**config.mk**
```make
export PLATFORM = ihp-sg13g2
export DESIGN_NAME = mem_arbiter
export DESIGN_NICKNAME = d
export VERILOG_FILES = /design/src/rtl/cpu_types_pkg.sv /design/src/rtl/mem_arbiter.sv
export SDC_FILE = /design/constraint.sdc
export NUM_CORES = 1
export LEC_CHECK = 0
export ABC_AREA = 1
export BUFFER_PORTS_ARGS = -buffer_cell sg13g2_buf_1
export CAP_MARGIN = 25
export CORE_MARGIN = 30
export CORE_UTILIZATION = 37
export DETAILED_ROUTE_END_ITERATION = 8
export MAX_ROUTING_LAYER = Metal4
export PLACE_DENSITY = 0.95
export SYNTH_ARGS = -nofsm -noshare
export SYNTH_HDL_FRONTEND = slang
export SYNTH_SLANG_ARGS = --single-unit
```
**constraint.sdc**
```tcl
create_clock -name CLK -period 2.36 [get_ports CLK]
set_input_delay 0.118 -clock CLK [delete_from_list [all_inputs] [get_ports CLK]]
set_output_delay 0.118 -clock CLK [all_outputs]
set_load 0.02 [all_outputs]
```
**src/rtl/cpu_types_pkg.sv**
```systemverilog
// Shared CPU-side types: memory word, RAM handshake state and the arbiter FSM encoding.
package cpu_types_pkg;

    typedef logic [31:0] word_t;

    typedef enum logic [1:0] {
        FREE   = 2'd0,
        BUSY   = 2'd1,
        ACCESS = 2'd2,
        ERROR  = 2'd3
    } ramstate_t;

    typedef enum logic [1:0] {
        IDLE   = 2'd0,
        DGRANT = 2'd1,
        IGRANT = 2'd2
    } arb_state_t;

    // Returned to the requester in place of RAM data when a transaction is aborted.
    localparam word_t ABORT_WORD = 32'hBAD1_BAD1;

endpackage

```
**src/rtl/mem_arbiter.sv**
```systemverilog
// Single-port RAM arbiter between instruction fetch and data access, with
// bounded fetch starvation, a per-grant timeout and a sticky fault flag.
module mem_arbiter
    import cpu_types_pkg::*;
#(
    parameter int STARVE_MAX = 4,
    parameter int TIMEOUT    = 255
) (
    input  logic      CLK,
    input  logic      RST,
    input  logic      iREN,
    input  word_t     iaddr,
    output word_t     iload,
    output logic      iwait,
    input  logic      dREN,
    input  logic      dWEN,
    input  word_t     daddr,
    input  word_t     dstore,
    output word_t     dload,
    output logic      dwait,
    output logic      ramREN,
    output logic      ramWEN,
    output word_t     ramaddr,
    output word_t     ramstore,
    input  word_t     ramload,
    input  ramstate_t ramstate,
    output logic      err
);

    localparam logic [3:0] STARVE_LIM = 4'(STARVE_MAX);
    localparam logic [7:0] TMO_LIM    = 8'(TIMEOUT);

    arb_state_t state, next_state;
    logic [3:0] starve_cnt, starve_nxt;
    logic [7:0] tmo_cnt;
    logic       d_req, owned, abort, done;

    function automatic arb_state_t arbitrate(input logic d_pend, input logic i_pend,
                                             input logic [3:0] starve);
        if (d_pend && starve < STARVE_LIM) return DGRANT;
        if (i_pend)                        return IGRANT;
        if (d_pend)                        return DGRANT;
        return IDLE;
    endfunction

    // The starvation count used for re-arbitration already includes the
    // completion happening this cycle, so the fetch wins right after the limit.
    always_comb begin
        d_req = dREN | dWEN;
        owned = 1'b0;
        case (state)
            DGRANT:  owned = d_req;
            IGRANT:  owned = iREN;
            default: owned = 1'b0;
        endcase
        abort = owned && (ramstate == ERROR || tmo_cnt == TMO_LIM);
        done  = owned && (ramstate == ACCESS || abort);

        if (!iREN)
            starve_nxt = '0;
        else if (done && state == IGRANT)
            starve_nxt = '0;
        else if (done && state == DGRANT && starve_cnt < STARVE_LIM)
            starve_nxt = starve_cnt + 4'd1;
        else
            starve_nxt = starve_cnt;

        if (state == IDLE || done)
            next_state = arbitrate(d_req, iREN, starve_nxt);
        else if (!owned)
            next_state = IDLE;
        else
            next_state = state;
    end

    always_comb begin
        ramREN   = 1'b0;
        ramWEN   = 1'b0;
        ramaddr  = '0;
        ramstore = '0;
        case (state)
            DGRANT: begin
                ramREN   = dREN;
                ramWEN   = dWEN;
                ramaddr  = daddr;
                ramstore = dstore;
            end
            IGRANT: begin
                ramREN  = 1'b1;
                ramaddr = iaddr;
            end
            default: ;
        endcase
        iwait = !(done && state == IGRANT);
        dwait = !(done && state == DGRANT);
        iload = (abort && state == IGRANT) ? ABORT_WORD : ramload;
        dload = (abort && state == DGRANT) ? ABORT_WORD : ramload;
    end

    // The timeout counter restarts whenever a new grant may begin, which covers
    // idle cycles, completions and dropped requests alike.
    always_ff @(posedge CLK or posedge RST) begin
        if (RST) begin
            state      <= IDLE;
            starve_cnt <= '0;
            tmo_cnt    <= '0;
            err        <= 1'b0;
        end else begin
            state      <= next_state;
            starve_cnt <= starve_nxt;
            if (abort)
                err <= 1'b1;
            if (state == IDLE || done || !owned)
                tmo_cnt <= '0;
            else if (ramstate != ACCESS && tmo_cnt != 8'hFF)
                tmo_cnt <= tmo_cnt + 8'd1;
        end
    end

endmodule

```
==> flow_summary_export.csv, run 1 <==
group,metric,value,unit
status,outcome,"finished, final reports clean",
worst_hold_path,hp-class,"input port to flip-flop",
cts,cts_setup_buffers,0,
timing,max_freq,508.8,MHz
floorplan,tapCellCount,0,
detailed_routing,viasPerCell,4.692,
power_and_ir_drop,p_leak,0.2183,µW
cts,hold_buffers,0,
synth,synthesis.nets,475,
synth,synth.avg_cell_area,9.317,µm²
power_and_ir_drop,p_per_area,287.3,nW/µm²
critical_path,cp_max_fo,8,
cells_and_area,drive_gt1_frac,0.02087,
critical_path,critPathTopFamily,"simple AND/OR/NAND/NOR gates",
synth,yosys.cell_count.top_type,"inv_1",
detailed_routing,routed_wl,17200,µm
detailed_routing,routed-via-count,2923,
synth,netlist_instances,340,
global_routing,grt-ovfl-total,0,
cells_and_area,nFillCells,487,
cells_and_area,postLayoutCellArea,5238,µm²
detailed_routing,drcViolationCount,0,
synth,synth_ff_type,"dfrbpq_1",
cts,tritoncts,"done",
synth,yosysWarnings,1,
global_routing,grt.total_usage,0.1302,
synth,ys_types,22,
floorplan,die_w,152.5,µm
synth,yosysTopAreaCell,"dfrbpq_1",
synth,ys_seq_area_frac,0.2320,
floorplan,die_y,152.5,µm
critical_path,crit_chain,"nand3_1, nor3_2, nand4_1, a21oi_2, nand2_2, nor2_2, inv_4, buf_1, buf_1, nand2_1, buf_1",
timing,final_max_slew_viol_count,0,
global_routing,grt_first_pass_wirelength,23110,µm
placement,routabilityCongestion,0.8252,
cts,htreeDepth,2,
timing,skew,0.004334,ns
critical_path,critPathLaunchType,"flip-flop",
cts,cts_resized,0,
cts,clk_latency,0.18,ns
placement,dp_hpwl,16200,µm
timing,tns,0,ns
floorplan,fp-row-count,24,
timing,worst_pin_slew,0.2683,ns
critical_path,slowest_delay,0.22,ns
global_routing,grt_pass1_vias,2741,
timing,setup_violations,0,
critical_path,crit_top_cell,"buf_1",
global_routing,grt_start_max_net_pins,9,
power_and_ir_drop,p_total,1505,µW
timing,period_share,0.8327,
floorplan,coreArea,8361,µm²
cts,clock_path_buffers,2,
synth,ys_seq_elements,15,
critical_path,crit_slowest_cell,"nand4_1",
floorplan,die_area,23270,µm²
synth,yosys.area.top_type_share,0.2320,
floorplan,initial_utilization,0.3789,
cts,cts_buffers,5,
timing,hold_viol_final,0,
detailed_routing,detail-route-antenna-nets,0,
timing,post-route-min-period,1.965,ns
critical_path,critPathArrivalTime,1.85,ns
critical_path,critPathKind,"flip-flop to primary output",
cells_and_area,area_delta_synth_final,65.35,%
detailed_routing,routedWlPerCell,27.61,µm
critical_path,cp.buffers_inverters,4,
cells_and_area,n_antenna_cell,0,
cts,cts_root_buf,"buf_4",
cts,cts_num_sinks,15,
floorplan,io-pin-count,268,
critical_path,cp-end-kind,"primary output",
synth,synth_area_leaders,"dfrbpq_1 (23%), nand2_1 (19%), inv_1 (15%), nor2_1 (10%), o21ai_1 (9.7%)",
synth,synth_common_cells,"inv_1 (87), nand2_1 (85), nor2_1 (45)",
cells_and_area,layout.nets,759,
flow_run,max-cap-violations,0,
detailed_routing,drtPass1Iterations,4,
timing,max_slew_margin,0.8930,
timing,drv_fanout,0,
cts,clk_pin_slew,0.04,ns
detailed_routing,detail_route.iter0.violations,157,
timing,rsz0062_at_grt,"no",
synth,synth_area,3168,µm²
placement,placed_area,5160,µm²
placement,io_buffer_count,267,
critical_path,required,2.24,ns
power_and_ir_drop,ir_worst_vdd,0.003708,V
global_routing,antenna_found_initial,0,
## kinds of logic after synthesis
group | count (synthesis) | share of synthesized area
AO/OA/AOI/OAI | 40 | 0.1180
XOR/XNOR | 1 | 0.004582
flip-flops | 15 | 0.2320
AND/OR/NAND/NOR | 181 | 0.4513
buffers and inverters | 103 | 0.1942
## layout make-up
| class | instances | area [µm²] | share of cell area |
|---|---|---|---|
| Timing Repair Buffer | 291 | 2112 | 0.4032 |
| Sequential cell | 15 | 734.8 | 0.1403 |
| Multi-Input combinational cell | 222 | 1818 | 0.3471 |
| Clock inverter | 1 | 5.443 | 0.001039 |
| Clock buffer | 5 | 72.58 | 0.01386 |
| Inverter | 89 | 495.3 | 0.09456 |
## placed cells by master, fill, tap and decap left out, drive strengths merged, types with 3 or more instances in the layout
cell,synthesis,final
dfrbpq,15,15
inv,89,90
nor2b,33,33
nor3,8,8
o21ai,34,34
a21oi,4,4
nor2,47,47
buf,14,296
nand2,86,86
nand2b,3,3
## registers in the layout, indices dropped and copies added, names as in the netlist
name,count
tmo_cnt,8
starve_cnt,4
state,2
err,1
## worst reg2reg max path, delay by kind of cell, from the launching register on
family,cells,stage delay (ns)
AOI/OAI and AO/OA,2,0.26
DFF,1,0.21
and+or+nand+nor,6,0.85
## power by group
| part | total [µW] | switching (µW) | internal, µW |
|---|---|---|---|
| Sequential | 388 | 12.0 | 376 |
| Combinational | 977 | 691 | 286 |
| Clock | 139 | 60.5 | 78.7 |
## metal layers
layer / routed length (µm) / track usage / vias to the layer above
Metal5: 0 / - / -
Metal2: 8405 / 0.2234 / 1266
Metal3: 8158 / 0.1588 / 91
Metal1: - / - / 1566
Metal4: 639 / 0 / 0
## stage by stage
step | setup WS [ns] | utilization | hold slack [ns] | cells
2_1_floorplan | 1.047 | - | 0.2408 | 340
3_3_place_gp | 0.6788 | 0.6172 | 0.2696 | 617
3_5_place_dp | 0.5672 | 0.6172 | 0.2803 | 617
4_1_cts | 0.3635 | 0.6265 | 0.1703 | 623
5_1_grt | 0.1872 | 0.6265 | 0.1790 | 623
6_report | 0.3947 | 0.6265 | 0.1819 | 623
## path summary, 6_finish.rpt
check                                     startpoint                        end  slack [ns]  depth (start not counted)
worst min register to register       err$_DFFE_PP0P_            err$_DFFE_PP0P_        0.29                          1
worst max-delay path            tmo_cnt[0]$_DFF_PP0_                  iload[16]        0.39                         11
min in group asynchronous                        RST       tmo_cnt[5]$_DFF_PP0_        0.22                          2
worst min-delay path                            iREN  starve_cnt[0]$_DFFE_PP0P_        0.18                          3
worst max register to register  tmo_cnt[0]$_DFF_PP0_  starve_cnt[1]$_DFFE_PP0P_        0.90                          8
max in group asynchronous                        RST    starve_cnt[3]$_DFF_PP0_        1.86                          3
Power figures use the tool's default switching activity.
==> run 2, diff against run 1 <==
--- a/config.mk
+++ b/config.mk
@@ -9,10 +9,10 @@
 export BUFFER_PORTS_ARGS = -buffer_cell sg13g2_buf_1
 export CAP_MARGIN = 25
 export CORE_MARGIN = 30
-export CORE_UTILIZATION = 37
+export CORE_UTILIZATION = 31
 export DETAILED_ROUTE_END_ITERATION = 8
 export MAX_ROUTING_LAYER = Metal4
-export PLACE_DENSITY = 0.95
+export PLACE_DENSITY = 0.89
 export SYNTH_ARGS = -nofsm -noshare
 export SYNTH_HDL_FRONTEND = slang
 export SYNTH_SLANG_ARGS = --single-unit
==> constraint.sdc (replaced) <==
create_clock -name CLK -period 1.8 [get_ports CLK]
set_input_delay 0.09 -clock CLK [delete_from_list [all_inputs] [get_ports CLK]]
set_output_delay 0.09 -clock CLK [all_outputs]
set_load 0.02 [all_outputs]
==> run 2 against run 1 <==
Compared with the run above: first-iteration DRC count up 34%; non-clock buffer count up 16; worst hold slack worse by 0.044 ns; combinational power up 32%; sequential power up 32%; clock-buffer cell count unchanged; total power up 32%; core utilization down 8.3 points; die area up 12%; cell area up 2.8%; cell count up 2.6%; wire length up 3.2%; critical path type unchanged.
==> flow_summary_export.csv, run 2 (synthesis results as in run 1) <==
group,metric,value,unit
cts,clk_pin_slew,0.04,ns
cts,cts_buffers,5,
cts,clk_latency,0.18,ns
timing,post-route-min-period,1.667,ns
critical_path,rr_startpoint,"tmo_cnt[1]$_DFF_PP0_",
cts,cts_root_buf,"buf_4",
power_and_ir_drop,p_leak,0.3028,µW
critical_path,critPathKind,"flip-flop to primary output",
detailed_routing,viasPerCell,4.665,
cells_and_area,nFillCells,610,
cells_and_area,postLayoutCellArea,5387,µm²
cells_and_area,layout.nets,775,
timing,hold_viol_final,0,
critical_path,r2r_end,"state[0]$_DFFE_PP0P_",
critical_path,r2r_setup_slack,0.16,ns
timing,period_share,0.9259,
timing,drv_fanout,0,
power_and_ir_drop,p_total,1984,µW
cts,cts_num_sinks,15,
detailed_routing,drtPass1Iterations,4,
worst_hold_path,holdPathEnd,"starve_cnt[0]$_DFFE_PP0P_",
timing,holdWs,0.1375,ns
critical_path,cp_max_fo,3,
critical_path,cp-end-kind,"primary output",
power_and_ir_drop,ir_worst_vdd,0.006576,V
cells_and_area,final_common_cell,"buf_1",
timing,final_max_slew_viol_count,0,
floorplan,io-pin-count,268,
floorplan,coreArea,9907,µm²
power_and_ir_drop,p_per_area,368.4,nW/µm²
critical_path,critPathArrivalTime,1.58,ns
detailed_routing,routed-via-count,2981,
cells_and_area,layout_common_cells,"buf_1 (304), inv_1 (88), nand2_1 (83)",
placement,dp_hpwl,16460,µm
floorplan,tapCellCount,0,
global_routing,antenna_found_initial,0,
cells_and_area,largest_reg_flops,8,
placement,placed_area,5167,µm²
floorplan,fp-row-count,26,
detailed_routing,detail_route.iter0.violations,211,
cells_and_area,n_antenna_cell,0,
critical_path,required,1.71,ns
cts,tritoncts,"done",
flow_run,max-cap-violations,0,
global_routing,grt.total_usage,0.1230,
floorplan,die_y,161.1,µm
cts,clock_path_buffers,2,
critical_path,critPathLaunchType,"flip-flop",
global_routing,grt-busiest-layer,"Metal2",
global_routing,metal3_usage,0.1566,
timing,max_slew_margin,0.9291,
worst_hold_path,hp-start,"iREN",
timing,max_freq,600.0,MHz
placement,io_buffer_count,267,
floorplan,initial_utilization,0.3198,
cells_and_area,regMostFlops,"tmo_cnt",
global_routing,gr-usage-metal4,0.001038,
placement,routabilityCongestion,0.8218,
cells_and_area,area_delta_synth_final,70.05,%
detailed_routing,routed_wl,17760,µm
global_routing,metal2_usage,0.2016,
cells_and_area,final-seq-area,738.5,µm²
worst_hold_path,hp-class,"input port to flip-flop",
detailed_routing,routedWlPerCell,27.79,µm
cells_and_area,drive_gt1_frac,0.03756,
status,outcome,"finished, final reports clean",
detailed_routing,drcViolationCount,0,
timing,tns,0,ns
cts,htreeDepth,2,
floorplan,die_area,25950,µm²
global_routing,grt_pass1_vias,2827,
critical_path,rr_worst_depth,17,
timing,skew,0.006255,ns
cells_and_area,multi_input_area,1842,µm²
cts,hold_buffers,0,
global_routing,grt-ovfl-total,0,
timing,setup_violations,0,
floorplan,die_w,161.1,µm
timing,worst_pin_slew,0.1778,ns
detailed_routing,detail-route-antenna-nets,0,
global_routing,grt_start_max_net_pins,9,
cells_and_area,largestRegisters,"tmo_cnt: 8 flops, starve_cnt: 4 flops, state: 2 flops",
global_routing,grt_first_pass_wirelength,24390,µm
worst_hold_path,hold-path-cell-count,3,
run 2: cell types whose count changed in the layout (fill, tap and decap cells not counted):
cell	delta
nor2_1	-3
dfrbpq_1	-2
dfrbpq_2	+2
buf_2	+3
nand2_2	+2
buf_1	+13
nand2_1	-2
a21oi_1	-1
nor2_2	+3
a21oi_2	+1
run 2: layout make-up:
type / count / share of cell area
timing repair buffer: 307 / 0.4146
multi-input combinational: 222 / 0.3419
sequential: 15 / 0.1371
inverter: 89 / 0.09195
clock buffer: 5 / 0.01347
clock inverter: 1 / 0.001010
run 2: worst max path at each step:
| stage | from | end | slack [ns] | cells past startpoint |
|---|---|---|---|---|
| after floorplan | tmo_cnt[0]$_DFF_PP0_ | starve_cnt[1]$_DFFE_PP0P_ | 0.49 | 8 |
| after global placement | tmo_cnt[0]$_DFF_PP0_ | dload[23] | 0.26 | 10 |
| after detailed placement | tmo_cnt[0]$_DFF_PP0_ | iload[20] | 0.12 | 10 |
| after CTS | tmo_cnt[0]$_DFF_PP0_ | state[1]$_DFFE_PP0P_ | -0.005 | 18 |
| after global routing | tmo_cnt[1]$_DFF_PP0_ | iwait | -0.05 | 15 |
| final | tmo_cnt[1]$_DFF_PP0_ | iwait | 0.13 | 15 |
run 2: metal layers:
metal   vias to the layer above  routed length [µm]  part of all wire
Metal5                        -                   0                 0
Metal4                        0                 615             0.035
Metal3                      106                9175              0.52
Metal2                     1285                7967              0.45
Metal1                     1590                   -                 -
run 2: worst max-delay path, cell delays in order (launching register included):
cell      delay (ns)
dfrbpq_2        0.20
nand3_1         0.11
nor3_2          0.14
nand4_1         0.11
buf_2           0.11
buf_1           0.07
buf_1           0.06
buf_1           0.06
buf_1           0.06
buf_1           0.06
buf_1           0.07
nand2_1         0.03
nand2b_1        0.07
nor2_2          0.09
inv_1           0.04
buf_1           0.11
run 2: repair_timing:
item	in CTS	in global routing
endpoints found under the setup margin	42	69
cloned	0	0
pin swaps	4	6
setup buffers	9	7
resized for setup	1	9
run 2: power by group:
part | internal [µW] | switching [µW]
logic | 386 | 904
registers | 495 | 16.1
clock network | 103 | 79.2
total | 984 | 1000
run 2: metrics by stage:
stage / setup slack (ns) / util / instances
3_3_place_gp: 0.2645 / 0.5216 / 618
5_1_grt: -0.04931 / 0.5438 / 639
4_1_cts: -0.005349 / 0.5364 / 633
6_report: 0.1333 / 0.5438 / 639
2_1_floorplan: 0.4874 / - / 340
3_5_place_dp: 0.1200 / 0.5216 / 618
==> run 3, diff against run 2 <==
--- a/config.mk
+++ b/config.mk
@@ -10,9 +10,11 @@
 export CAP_MARGIN = 25
 export CORE_MARGIN = 30
 export CORE_UTILIZATION = 31
+export CTS_BUF_LIST = sg13g2_buf_16
 export DETAILED_ROUTE_END_ITERATION = 8
 export MAX_ROUTING_LAYER = Metal4
 export PLACE_DENSITY = 0.89
+export REMOVE_ABC_BUFFERS = 1
 export SYNTH_ARGS = -nofsm -noshare
 export SYNTH_HDL_FRONTEND = slang
 export SYNTH_SLANG_ARGS = --single-unit
==> run 3 against run 2 <==
Compared with the run above: sequential share of layout area fell by 0.35 points; cell count decreased by 0.31%; sequential power is essentially flat; core utilization rose by 1.2 points; wire length about the same; worst hold slack gained 0.049 ns; non-clock buffer count shrank 2; fmax is 3.2% lower; first-iteration DRC count decreased by 29%; clock-buffer cell count unchanged; critical path type unchanged; critical endpoint is now dload[5]; largest power group unchanged.
==> flow_summary_export.csv, run 3 (synthesis results as in run 1) <==
group,metric,value,unit
status,outcome,"finished, final reports clean",
power_and_ir_drop,p_total,2333,µW
power_and_ir_drop,p_leak,0.3021,µW
timing,period_share,0.9569,
detailed_routing,drtPass1Iterations,4,
floorplan,die_area,25950,µm²
cts,tritoncts,"done",
placement,dp_hpwl,16320,µm
cells_and_area,postLayoutCellArea,5501,µm²
critical_path,crit_slowest_cell,"dfrbpq_1",
cts,clock_path_buffers,2,
critical_path,critPathKind,"flip-flop to primary output",
timing,rsz0062_at_grt,"yes",
critical_path,critPathTopFamily,"simple AND/OR/NAND/NOR gates",
critical_path,cp_max_fo,5,
critical_path,rr_worst_depth,13,
timing,hold_viol_final,0,
placement,routabilityCongestion,0.8916,
flow_run,max-cap-violations,0,
cells_and_area,n_antenna_cell,0,
timing,skew,0.001583,ns
global_routing,antenna_found_initial,0,
cells_and_area,multi_input_area,1818,µm²
global_routing,grt_pass1_vias,2801,
detailed_routing,detail_route.iter0.violations,149,
floorplan,die_y,161.1,µm
critical_path,crit_cells,12,
floorplan,die_w,161.1,µm
placement,placed_area,5182,µm²
placement,place_ws,0.1779,ns
cells_and_area,area_delta_synth_final,73.65,%
cells_and_area,nFillCells,593,
floorplan,fp-row-count,26,
cells_and_area,layout_common_cells,"buf_1 (301), inv_1 (88), nand2_1 (85)",
cts,cts_num_sinks,15,
critical_path,cp.buffers_inverters,5,
cells_and_area,regMostFlops,"tmo_cnt",
critical_path,critPathArrivalTime,1.63,ns
cells_and_area,largest_reg_flops,8,
detailed_routing,drcViolationCount,0,
critical_path,slowest_delay,0.19,ns
cts,cts_root_buf,"buf_16",
critical_path,r2r_end,"state[1]$_DFFE_PP0P_",
critical_path,crit_top_cell,"buf_1",
worst_hold_path,hp-class,"input port to flip-flop",
floorplan,io-pin-count,268,
critical_path,cp-startpoint,"tmo_cnt[2]$_DFF_PP0_",
cts,clk_latency,0.13,ns
detailed_routing,detail-route-antenna-nets,0,
critical_path,required,1.71,ns
critical_path,r2r_setup_slack,0.35,ns
timing,holdWs,0.1869,ns
cells_and_area,layout.nets,773,
cells_and_area,largestRegisters,"tmo_cnt: 8 flops, starve_cnt: 4 flops, state: 2 flops",
global_routing,grt_start_max_net_pins,9,
critical_path,cp-end-kind,"primary output",
floorplan,initial_utilization,0.3198,
cts,htreeDepth,2,
cells_and_area,final_common_cell,"buf_1",
cells_and_area,final-seq-area,734.8,µm²
global_routing,grt-ovfl-total,0,
timing,worst_pin_slew,0.1841,ns
global_routing,grt.total_usage,0.1212,
timing,max_slew_margin,0.9266,
detailed_routing,routed_wl,17740,µm
detailed_routing,routedWlPerCell,27.86,µm
critical_path,crit_chain,"nand3_1, nor3_2, nand4_1, buf_2, a21oi_2, nand2_2, nor2_2, buf_1, buf_1, buf_1, nor2_1, buf_1",
timing,final_max_slew_viol_count,0,
detailed_routing,routed-via-count,2940,
timing,worst_slack,0.07767,ns
timing,drv_fanout,0,
global_routing,grt_first_pass_wirelength,23590,µm
power_and_ir_drop,p_per_area,424.1,nW/µm²
floorplan,tapCellCount,0,
cts,clk_pin_slew,0.02,ns
timing,max_freq,580.6,MHz
cells_and_area,drive_gt1_frac,0.02669,
critical_path,rr_startpoint,"tmo_cnt[2]$_DFF_PP0_",
cts,cts_buffers,5,
timing,post-route-min-period,1.722,ns
timing,setup_violations,0,
critical_path,timing.critical_path.to,"dload[5]",
floorplan,coreArea,9907,µm²
critical_path,critPathLaunchType,"flip-flop",
power_and_ir_drop,ir_worst_vdd,0.004125,V
cells_and_area,post-route-util,0.5553,
detailed_routing,viasPerCell,4.615,
placement,io_buffer_count,267,
-- run 3: changes by cell type in the layout (fill, tap and decap cells not counted), moves of 2 or more --
cell      before  now
dfrbpq_2       2    0
nand2_2        3    1
buf_4          5    0
nand2_1       83   85
buf_1        304  301
nor2_1        42   45
buf_16         0    5
nor2_2         5    2
dfrbpq_1      13   15
-- run 3: cell type report --
class	instances	share of cell area
flip-flops and latches	15	0.1336
inverters	89	0.09004
multi-input cells	222	0.3305
repair buffers	305	0.4037
clock buffers	5	0.04123
clock inverters	1	0.0009894
-- run 3: metal layers --
layer / up-vias / wire, µm / share of wire / global-route usage
Metal1: 1588 / - / - / -
Metal2: 1266 / 7527 / 0.42 / 0.1792
Metal3: 86 / 9811 / 0.55 / 0.1692
Metal4: 0 / 406 / 0.023 / 0.001038
Metal5: - / 0 / 0 / -
-- run 3: worst min-delay path by stage --
stage | depth (start not counted) | start | to
floorplan | 2 | iREN | starve_cnt[0]$_DFFE_PP0P_
global placement | 1 | tmo_cnt[0]$_DFF_PP0_ | tmo_cnt[0]$_DFF_PP0_
detailed placement | 1 | tmo_cnt[0]$_DFF_PP0_ | tmo_cnt[0]$_DFF_PP0_
CTS | 3 | iREN | starve_cnt[0]$_DFFE_PP0P_
global route | 3 | iREN | starve_cnt[0]$_DFFE_PP0P_
finish | 3 | iREN | starve_cnt[0]$_DFFE_PP0P_
-- run 3: metrics by stage --
| step | cells | TNS, ns |
|---|---|---|
| after floorplan | 326 | -3.216 |
| after global placement | 620 | 0 |
| after detailed placement | 620 | 0 |
| after CTS | 626 | 0 |
| after global routing | 637 | -0.02008 |
| final | 637 | 0 |
-- run 3: worst reg2reg max path: cells and delay by family, from the launching register on --
kind	cells	stage delay, ns
buffers and inverters	2	0.18
and+or+nand+nor	10	0.84
AOI/OAI and AO/OA	1	0.10
DFF	1	0.19
-- run 3: power by group --
part / internal (µW) / total (µW) / switching, µW
Clock: 405 / 529 / 124
Combinational: 382 / 1290 / 912
Sequential: 495 / 511 / 15.9
Total: 1280 / 2330 / 1050
-- run 3: repair_timing --
item | CTS | global route
gates resized for setup | 0 | 3
setup buffers | 0 | 11
hold buffers | 0 | 0
endpoints found under the setup margin | 0 | 39
